`config.mk`:
```
export PLATFORM = asap7
export DESIGN_NAME = clock_control_unit
export DESIGN_NICKNAME = d
export VERILOG_FILES = /design/src/rtl/clock_ctrl_pkg.sv /design/src/rtl/push_debouncer.sv /design/src/rtl/clock_control_unit.sv
export SDC_FILE = /design/constraint.sdc
export NUM_CORES = 1
export LEC_CHECK = 0
export BUFFER_PORTS_ARGS = -buffer_cell BUFx2_ASAP7_75t_R
export CAP_MARGIN = 5
export CORE_ASPECT_RATIO = 0.6
export CORE_MARGIN = 1.2
export CORE_UTILIZATION = 35
export CORNER = BC
export DETAILED_ROUTE_END_ITERATION = 16
export PLACE_DENSITY_LB_ADDON = 0.08
export SLEW_MARGIN = 20
export SYNTH_ARGS = -nofsm -noshare
export SYNTH_HDL_FRONTEND = slang
export SYNTH_SLANG_ARGS = --single-unit
```
`constraint.sdc`:
```
# times in ps, capacitances in fF
create_clock -name clk -period 470 [get_ports clk]
set_input_delay 70.5 -clock clk [delete_from_list [all_inputs] [get_ports clk]]
set_output_delay 70.5 -clock clk [all_outputs]
set_load 3 [all_outputs]
```
`src/rtl/clock_ctrl_pkg.sv`:
```
// Shared types for the breadboard CPU clock controller.
// Latency: n/a (types only).
// Backpressure: n/a.
// Contents: mode_e (mode input encoding), state_e (clock FSM states).
package clock_ctrl_pkg;

  typedef enum logic [1:0] {
    MODE_MANUAL  = 2'b00,
    MODE_ASTABLE = 2'b01,
    MODE_BURST   = 2'b10,
    MODE_STOP    = 2'b11
  } mode_e;

  typedef enum logic [1:0] {
    S_LOW  = 2'b00,
    S_HIGH = 2'b01,
    S_HALT = 2'b10
  } state_e;

endpackage

```
`src/rtl/push_debouncer.sv`:
```
// Synchronises and debounces the raw step button; emits clean level and a rise strobe.
// Latency: 2 sync cycles + DEBOUNCE stable cycles to level change; rise strobe in the same cycle as level.
// Backpressure: none; strobe is a one-cycle pulse with no handshake.
// Ports: clk, rst (sync active-high), push (raw async) -> level (debounced), rise (0->1 strobe).
module push_debouncer #(
  parameter int DEBOUNCE = 1000
) (
  input  logic clk,
  input  logic rst,
  input  logic push,
  output logic level,
  output logic rise
);

  localparam int CNT_W = $clog2(DEBOUNCE + 1);

  logic             sync1_q, sync1_d;
  logic             sync2_q, sync2_d;
  logic             level_q, level_d;
  logic             rise_q,  rise_d;
  logic [CNT_W-1:0] cnt_q,   cnt_d;

  // Counter tracks consecutive cycles the synchronised input differs from the
  // accepted level; any return to the accepted level restarts it.
  always_comb begin
    sync1_d = push;
    sync2_d = sync1_q;
    level_d = level_q;
    rise_d  = 1'b0;
    cnt_d   = '0;
    if (sync2_q != level_q) begin
      if (cnt_q == CNT_W'(DEBOUNCE - 1)) begin
        level_d = sync2_q;
        rise_d  = sync2_q;
      end else begin
        cnt_d = cnt_q + CNT_W'(1);
      end
    end
  end

  always_ff @(posedge clk) begin
    if (rst) begin
      sync1_q <= 1'b0;
      sync2_q <= 1'b0;
      level_q <= 1'b0;
      rise_q  <= 1'b0;
      cnt_q   <= '0;
    end else begin
      sync1_q <= sync1_d;
      sync2_q <= sync2_d;
      level_q <= level_d;
      rise_q  <= rise_d;
      cnt_q   <= cnt_d;
    end
  end

  assign level = level_q;
  assign rise  = rise_q;

endmodule

```
`src/rtl/clock_control_unit.sv`:
```
// CPU clock generator: manual step, astable, counted burst, stop; glitch-free halt (no runt high phases).
// Latency: clk_out/clk_rise registered, change one cycle after the deciding input is sampled.
// Backpressure: hlt stalls clock after the current high phase completes; burst_start ignored while busy.
// Ports: clk, rst, mode[1:0], hlt, push, half_period[DIV_W], burst_len[BURST_W], burst_start
//        -> clk_out, clk_rise, halted, burst_busy (+ cycle_count[31:0] when CLK_CYCLE_COUNT_EN is defined).
module clock_control_unit
  import clock_ctrl_pkg::*;
#(
  parameter int DIV_W     = 16,
  parameter int BURST_W   = 8,
  parameter int DEBOUNCE  = 1000,
  parameter int PULSE_CYC = 5
) (
  input  logic               clk,
  input  logic               rst,
  input  logic [1:0]         mode,
  input  logic               hlt,
  input  logic               push,
  input  logic [DIV_W-1:0]   half_period,
  input  logic [BURST_W-1:0] burst_len,
  input  logic               burst_start,
  output logic               clk_out,
  output logic               clk_rise,
  output logic               halted,
  output logic               burst_busy
`ifdef CLK_CYCLE_COUNT_EN
  ,
  output logic [31:0]        cycle_count
`endif
);

  state_e             state_q, state_d;
  logic [DIV_W-1:0]   div_q, div_d;
  logic [BURST_W-1:0] burst_cnt_q, burst_cnt_d;
  logic               burst_busy_q, burst_busy_d;
  logic               clk_out_q, clk_out_d;
  logic               clk_rise_q, clk_rise_d;
  logic               halted_q, halted_d;

  mode_e              mode_s;
  logic [DIV_W-1:0]   hp_eff;
  logic               phase_end;
  logic               go_high;
  logic               push_level;
  logic               push_rise;
  logic               step_req;

  push_debouncer #(.DEBOUNCE(DEBOUNCE)) u_push_debouncer (
    .clk   (clk),
    .rst   (rst),
    .push  (push),
    .level (push_level),
    .rise  (push_rise)
  );

  assign mode_s    = mode_e'(mode);
  assign hp_eff    = (half_period == '0) ? DIV_W'(1) : half_period;
  // Reset leaves div at 0, so treat 0 like 1 to avoid a stuck phase.
  assign phase_end = (div_q <= DIV_W'(1));
  assign step_req  = push_rise & push_level;

  // Next-state logic. burst_cnt holds the number of high phases still to start.
  always_comb begin
    state_d      = state_q;
    div_d        = phase_end ? div_q : div_q - DIV_W'(1);
    burst_cnt_d  = burst_cnt_q;
    burst_busy_d = burst_busy_q;
    go_high      = 1'b0;
    case (state_q)
      S_LOW: begin
        if (mode_s != MODE_BURST) begin
          burst_busy_d = 1'b0;
          burst_cnt_d  = '0;
        end
        if (mode_s == MODE_BURST && !burst_busy_q && burst_start && burst_len != '0) begin
          burst_busy_d = 1'b1;
          // Accepted under hlt: keep the first period pending until release.
          if (hlt) begin
            burst_cnt_d = burst_len;
          end else begin
            burst_cnt_d = burst_len - BURST_W'(1);
            go_high     = 1'b1;
          end
        end else if (!hlt) begin
          case (mode_s)
            MODE_BURST: begin
              if (burst_busy_q && phase_end) begin
                if (burst_cnt_q == '0) begin
                  burst_busy_d = 1'b0;
                end else begin
                  burst_cnt_d = burst_cnt_q - BURST_W'(1);
                  go_high     = 1'b1;
                end
              end
            end
            MODE_ASTABLE: go_high = phase_end;
            MODE_MANUAL:  go_high = step_req;
            default:      go_high = 1'b0;
          endcase
        end
        if (hlt) begin
          state_d = S_HALT;
        end else if (go_high) begin
          state_d = S_HIGH;
          div_d   = (mode_s == MODE_MANUAL) ? DIV_W'(PULSE_CYC) : hp_eff;
        end
      end
      S_HIGH: begin
        // High phase always runs to its loaded length; hlt only acts afterwards.
        if (phase_end) begin
          state_d = hlt ? S_HALT : S_LOW;
          div_d   = hp_eff;
        end
      end
      S_HALT: begin
        if (!hlt) begin
          state_d = S_LOW;
          div_d   = hp_eff;
        end
      end
      default: begin
        state_d = S_LOW;
        div_d   = hp_eff;
      end
    endcase
  end

  // Output logic: registered versions of the next state.
  always_comb begin
    clk_out_d  = (state_d == S_HIGH);
    clk_rise_d = (state_d == S_HIGH) && (state_q != S_HIGH);
    halted_d   = (state_d == S_HALT);
  end

  always_ff @(posedge clk) begin
    if (rst) begin
      state_q      <= S_LOW;
      div_q        <= '0;
      burst_cnt_q  <= '0;
      burst_busy_q <= 1'b0;
      clk_out_q    <= 1'b0;
      clk_rise_q   <= 1'b0;
      halted_q     <= 1'b0;
    end else begin
      state_q      <= state_d;
      div_q        <= div_d;
      burst_cnt_q  <= burst_cnt_d;
      burst_busy_q <= burst_busy_d;
      clk_out_q    <= clk_out_d;
      clk_rise_q   <= clk_rise_d;
      halted_q     <= halted_d;
    end
  end

  assign clk_out    = clk_out_q;
  assign clk_rise   = clk_rise_q;
  assign halted     = halted_q;
  assign burst_busy = burst_busy_q;

`ifdef CLK_CYCLE_COUNT_EN
  logic [31:0] cycle_count_q, cycle_count_d;

  // Advances together with clk_rise so both outputs move on the same edge.
  always_comb begin
    cycle_count_d = cycle_count_q + {31'd0, clk_rise_d};
  end

  always_ff @(posedge clk) begin
    if (rst) begin
      cycle_count_q <= '0;
    end else begin
      cycle_count_q <= cycle_count_d;
    end
  end

  assign cycle_count = cycle_count_q;
`endif

endmodule
```
==> results of run 1 <==
==> area by class of cell <==
| cell class | instances | area (um2) | share of cell area, % |
|---|---|---|---|
| Multi-Input combinational cell | 220 | 23.4 | 55.4 |
| Sequential cell | 42 | 12.2 | 29.0 |
| Timing Repair Buffer | 34 | 2.48 | 5.87 |
| Tap cell | 58 | 1.69 | 4.00 |
| Clock buffer | 7 | 1.18 | 2.80 |
| Inverter | 26 | 1.14 | 2.69 |
| Clock inverter | 1 | 0.102 | 0.242 |
==> where the power goes <==
part	total (mW)	switching, mW	internal (mW)	leakage [nW]
registers	0.202	0.0289	0.173	6.85
logic	0.262	0.112	0.151	19.0
clock network	0.121	0.0509	0.0698	1.15
total	0.585	0.192	0.393	27.0
==> kinds of logic (layout without fill, tap and decap cells) <==
| family | Yosys count | after routing | synth area share, % |
|---|---|---|---|
| DFF | 42 | 42 | 32.5 |
| and+or+nand+nor | 128 | 128 | 31.7 |
| buffers and inverters | 36 | 68 | 5.34 |
| xor gates and xnor gates | 19 | 19 | 8.09 |
| AOI/OAI and AO/OA | 73 | 73 | 22.3 |
==> cell usage after synthesis <==
master	instances
XNOR2x2	15
AO22x1	6
NOR2x1	7
BUFx6f	2
OR5x1	5
BUFx2	8
AO21x2	1
INVx1	26
OR2x2	7
OA211x2	9
AOI211x1	1
OR3x1	14
AND4x1	11
OAI21x1	7
AO32x1	11
AND3x1	30
AND2x2	28
AOI21x1	9
OR4x1	5
AO21x1	12
AO221x1	5
OAI22x1	3
OA21x2	9
AND2x4	2
NAND3x1	2
XOR2x2	4
DFFHQNx1	42
AND5x1	4
NAND2x1	13
==> cell usage in the layout (no fill, tap or decap), types with 5 or more instances in the layout <==
cell	netlist	layout
OR4x1	5	5
OAI21x1	7	7
OA21x2	9	9
NOR2x1	7	7
OA211x2	9	9
XNOR2x2	15	15
DFFHQNx1	42	42
AO21x1	12	12
AND4x1	11	11
BUFx4	0	5
OR3x1	14	14
NAND2x1	13	13
AO22x1	6	6
AND2x2	28	28
AOI21x1	9	9
AO32x1	11	11
OR5x1	5	5
AND3x1	30	30
INVx1	26	26
BUFx2	8	34
OR2x2	7	7
AO221x1	5	5
==> sequential cells by signal, indices dropped and copies added, names as in the netlist <==
signal and flops:
state_q 2, div_q 16, clk_rise 1, burst_cnt_q 8, u_push_debouncer.cnt_q 10, u_push_debouncer.sync1_q 1, u_push_debouncer.rise 1, u_push_debouncer.level 1
u_push_debouncer.sync2_q 1, burst_busy 1
==> through the flow <==
stage	instances	hold WS, ps	total power [mW]	cell area, um2
finish	388	33.7	0.585	42.2
global route	388	33.8	0.603	42.2
CTS	388	33.7	0.585	42.2
detailed placement	380	33.6	0.467	41.0
global placement	380	33.3	0.469	41.0
floorplan	298	32.7	0.438	37.7
==> per-layer routing <==
layer / up-vias / wire length [um]
M7: - / 0
M6: 0 / 0
M5: 0 / 33
M4: 33 / 57
M3: 134 / 314
M2: 1537 / 403
M1: 1148 / -
==> path summary, 6_finish.rpt <==
| kind | startpoint | end | slack, ps |
|---|---|---|---|
| hold reg to reg | u_push_debouncer.sync1_q | u_push_debouncer.sync2_q | 34 |
| setup reg to reg | burst_cnt_q[0] | div_q[13] | 208 |
| hold / removal | u_push_debouncer.sync1_q | u_push_debouncer.sync2_q | 34 |
| setup / recovery | burst_cnt_q[0] | div_q[13] | 208 |
==> metrics.yaml, run 1 <==
sta:
  slew_violations: 0
  finClkSkew_ps: 2.90
  worstMarginPinSlew_ps: 147
  setup_violations: 0
  worst_slack_ps: 208
  final.period_utilization_pct: 55.8
  fmax_mhz: 3810
  slew-limit-headroom_pct: 54.1
  finalHoldViolCount: 0
  fin_setup_tns_ps: 0
  min_period_ps: 262
  rsz0062_at_grt: "false"
worst_setup_path:
  cp-end-kind: "flip-flop"
  path_class: "flip-flop to flip-flop"
  worst_path_largest_cell_delay_ps: 57
  reg2regPathDepth: 7
  cp_num_cells: 7
  crit_slowest_cell: "DFFHQNx1"
  cp_cell_sequence: "AND4x1 > NAND2x1 > AO32x1 > AO21x1 > AO21x2 > AO32x1 > AND2x4"
  critPathLaunchType: "flip-flop"
  critPathTopFamily: "compound AO/OA/AOI/OAI gates"
  path_common_cell: "AO32x1"
  crit_fanout: 15
  cp.arrival_ps: 305
  cp.required_ps: 512
  crit_buf_inv: 0
cells_and_area:
  n_fill_cell: 521
  fin_util_pct: 40.4
  area_growth_syn_to_layout_pct: 12.2
  layout-drive-gt1-share_pct: 35.5
  nNetsFinal: 360
  n_antenna_cell: 0
routing:
  viasPerCell: 7.35
  vias: 2852
  drt_iter0_drc: 92
  first_pass_iters: 4
  final_antenna_net_count: 0
  wl_per_cell_um: 2.09
  drcViolationCount: 0
  routed_wl_um: 809
floorplanning:
  dieArea_um2: 165
  start_util_pct: 36.1
  die_y_um: 10.4
  coreArea_um2: 104
  rows: 29
  fp.dieW_um: 15.8
  io_pins: 35
placed_design:
  dp_hpwl_um: 619
  portBuffers: 34
  pre_cts_slack_ps: 165
  gp_congestion: 0.547
worst_hold_path:
  holdPathStages: 1
  worst_hold_path_type: "flip-flop to flip-flop"
cts:
  postCtsSetupBuffers: 0
  root_buffer: "BUFx4"
  cts_sinks: 42
  cts-hold-fix-buffers: 0
  cts_tree: "done"
  path_clk_slew_ps: 21
  insertion_delay_ps: 43
  cts-resized-gates: 0
  cts_buffers: 5
  clock_path_buffers: 2
  htreeDepth: 2
global_route:
  first_global_vias: 2592
  grt_max_degree: 29
  grt_overflow_total: 0
  grt_first_pass_wirelength_um: 1270
  m4_usage_pct: 2.09
  busiest_layer: "M2"
  use_m3_pct: 8.99
  track_usage_pct: 6.05
  grtUsagem2_pct: 16.7
logic_synthesis:
  ys_ff_latch: 42
  synth_area_um2: 37.7
  seq_area_frac_synth_pct: 32.5
  yosysTopAreaCellShare_pct: 32.5
  synth_nets: 329
  synth_cells: 298
  yosysWarnings: 1
  avgSynthCellArea_um2: 0.126
  synth_area_leader_cell: "DFFHQNx1"
  ys_top_cells_by_area: "DFFHQNx1 33%, AND3x1 7.0%, AND2x2 6.5%"
  ys_types: 29
pwr:
  power.leakage_nw: 27.0
  ir_drop_mv: 2.59
  power_density_nw_per_um2: 13800
status:
  outcome: "finished, final reports clean"
flow_run:
  max-cap-violations: 0
Power figures use the tool's default switching activity.
==> inputs of run 2 (changes only) <==
- ABC_AREA: default -> 1
- clock period: 470 -> 230 ps (I/O delays scaled with it)
==> run 2 against run 1 <==
Against the previous run: sequential power rose by 110%; sequential share of layout area fell by 6.6 points; synthesized cell count is 38% higher; synthesized area increased by 23%; first-iteration DRC count shrank 71%; fmax grew 18%; combinational power grew to 4.2 times the previous value; worst hold slack got worse by 30 ps; final area grew 30%; non-clock buffer count up 37; via count is 20% higher; critical path depth rose by 4; largest power group unchanged; highest routed layer unchanged.
==> metrics.yaml, run 2 <==
placed_design:
  dp_hpwl_um: 809
  pre_cts_slack_ps: 6.16
  dp.cells: 533
  gp_congestion: 0.545
  portBuffers: 34
global_route:
  grt_max_degree: 26
  busiest_layer: "M2"
  m4_usage_pct: 1.74
  first_global_vias: 3275
  grtUsagem2_pct: 18.0
  use_m3_pct: 9.84
  grt_overflow_total: 0
  track_usage_pct: 6.37
  grt_first_pass_wirelength_um: 1560
flow_run:
  max-cap-violations: 0
logic_synthesis:
  synth_nets: 441
  ys_top_cells_by_area: "DFFHQNx1 26%, NAND2x1 12%, AOI21x1 10%"
  synthXorXnorAreaFrac_pct: 4.83
  async_flop_share_pct: 0
  yosysWarnings: 1
  yosysTopAreaCellShare_pct: 26.3
  synth_comb_area_leader: "simple AND/OR/NAND/NOR gates"
  synth_commonest_cells: "66 x NAND2x1, 59 x INVx1, 49 x NOR2x1"
  synth_area_leader_cell: "DFFHQNx1"
  seq_area_frac_synth_pct: 26.3
  post-synth-top-count-cell: "NAND2x1"
  avgSynthCellArea_um2: 0.113
  ys_types: 29
  ys_ff_latch: 42
  synthAdderAreaFrac_pct: 0
  synth_area_um2: 46.5
  synth_cells: 410
  synth-compound-area-share_pct: 23.0
  ys.flop_type: "DFFHQNx1"
  synthSimpleGateAreaFrac_pct: 38.4
cells_and_area:
  largest_registers: "div_q x16, u_push_debouncer.cnt_q x10, burst_cnt_q x8"
  area_growth_syn_to_layout_pct: 17.8
  nNetsFinal: 510
  fin_cells: 544
  fin_util_pct: 42.9
  regMostFlops: "div_q"
  final_cell_mix: "66 x NAND2x1, 59 x INVx1, 49 x NOR2x1"
  n_antenna_cell: 0
  layout_commonest_cell: "NAND2x1"
  layout-drive-gt1-share_pct: 30.0
  largest_reg_flops: 16
floorplanning:
  die_y_um: 11.3
  dieArea_um2: 196
  io_pins: 35
  start_util_pct: 36.4
  coreArea_um2: 128
  rows: 32
  fp.dieW_um: 17.3
worst_setup_path:
  path_common_cell: "AOI21x1"
  path_class: "flip-flop to flip-flop"
  crit_slowest_cell: "DFFHQNx1"
  crit_fanout: 9
  cp-end-kind: "flip-flop"
  cp.arrival_ps: 255
  critPathLaunchType: "flip-flop"
  cp_cell_sequence: "NAND2x2 > NOR2x1 > NAND2x1 > NOR2x2 > NAND2x1 > AND2x2 > AOI21x1 > AOI21x1 > BUFx6f > OAI21x1 > AOI21x1"
  worst_path_largest_cell_delay_ps: 50
  cp.required_ps: 263
routing:
  viasPerCell: 6.31
  wl_m3_um: 364
  final_antenna_net_count: 0
  first_pass_iters: 3
  wl_per_cell_um: 1.81
  routed_wl_um: 986
  drt_iter0_drc: 27
  vias: 3431
  wl_m2_um: 537
  m4_length_um: 56
  drcViolationCount: 0
cts:
  cts_sinks: 42
  cts-resized-gates: 0
  cts_buffers: 5
  insertion_delay_ps: 44
  root_buffer: "BUFx4"
  clock_path_buffers: 2
  path_clk_slew_ps: 21
  htreeDepth: 2
  cts_tree: "done"
sta:
  slew-limit-headroom_pct: 69.1
  worstMarginPinSlew_ps: 98.9
  fin_setup_tns_ps: 0
  rsz0062_at_grt: "false"
  finClkSkew_ps: 2.88
  worst_slack_ps: 7.68
  min_period_ps: 222
  slew_violations: 0
  fmax_mhz: 4500
  setup_violations: 0
  final.period_utilization_pct: 96.7
  finalHoldViolCount: 0
pwr:
  power_mw: 1.77
  ir_drop_mv: 8.10
  power_density_nw_per_um2: 32200
  power.leakage_nw: 36.5
status:
  outcome: "finished, final reports clean"
worst_hold_path:
  worst_hold_path_type: "input port to flip-flop"
run 2: area by class of cell:
cell class | instances | area, um2
Clock buffer | 8 | 1.30
Fill cell | 692 | 73.0
Inverter | 60 | 2.64
Multi-Input combinational cell | 299 | 30.8
Sequential cell | 42 | 12.3
Tap cell | 64 | 1.87
Timing Repair Buffer | 71 | 5.88
run 2: final timing paths:
kind                       startpoint                       end  slack (ps)  cells past startpoint
min reg2reg  u_push_debouncer.sync1_q  u_push_debouncer.sync2_q          34                      1
max reg2reg                 div_q[10]                  div_q[6]           8                     11
max                         div_q[10]                  div_q[6]           8                     11
min                   half_period[13]                 div_q[13]           4                      3
run 2: per-stage QoR:
stage | area, um2 | hold WS [ps]
after global placement | 53.2 | 33.3
after floorplan | 46.5 | 32.7
after global routing | 54.8 | 2.52
after detailed placement | 53.2 | 33.7
final | 54.8 | 3.88
after CTS | 54.6 | 2.06
run 2: worst max-delay path: cells and delay by family, from the launching register on:
kind                   cells  cell delay (ps)
AO/OA/AOI/OAI              4               45
buffers and inverters      1               18
flip-flops                 1               50
AND/OR/NAND/NOR            6               93
run 2: timing repair:
item	CTS	global route
hold endpoints to repair	1	0
endpoints found under the setup margin	0	7
hold buffers	1	0
setup buffers	0	2
run 2: routing by layer:
layer / share of wire (%) / vias to the layer above
M1: - / 1444
M2: 54 / 1847
M3: 37 / 112
M4: 5.7 / 28
M5: 2.7 / 0
M6: 0 / 0
M7: 0 / -
run 2: cell families after synthesis:
group | after synthesis
buffers and inverters | 69
DFF | 42
AOI/OAI and AO/OA | 98
xor gates and xnor gates | 14
and+or+nand+nor | 187
run 2: power by group:
part | internal [mW] | leakage (nW) | switching [mW]
logic | 0.479 | 28.4 | 0.608
registers | 0.376 | 6.94 | 0.0531
clock network | 0.149 | 1.15 | 0.0993
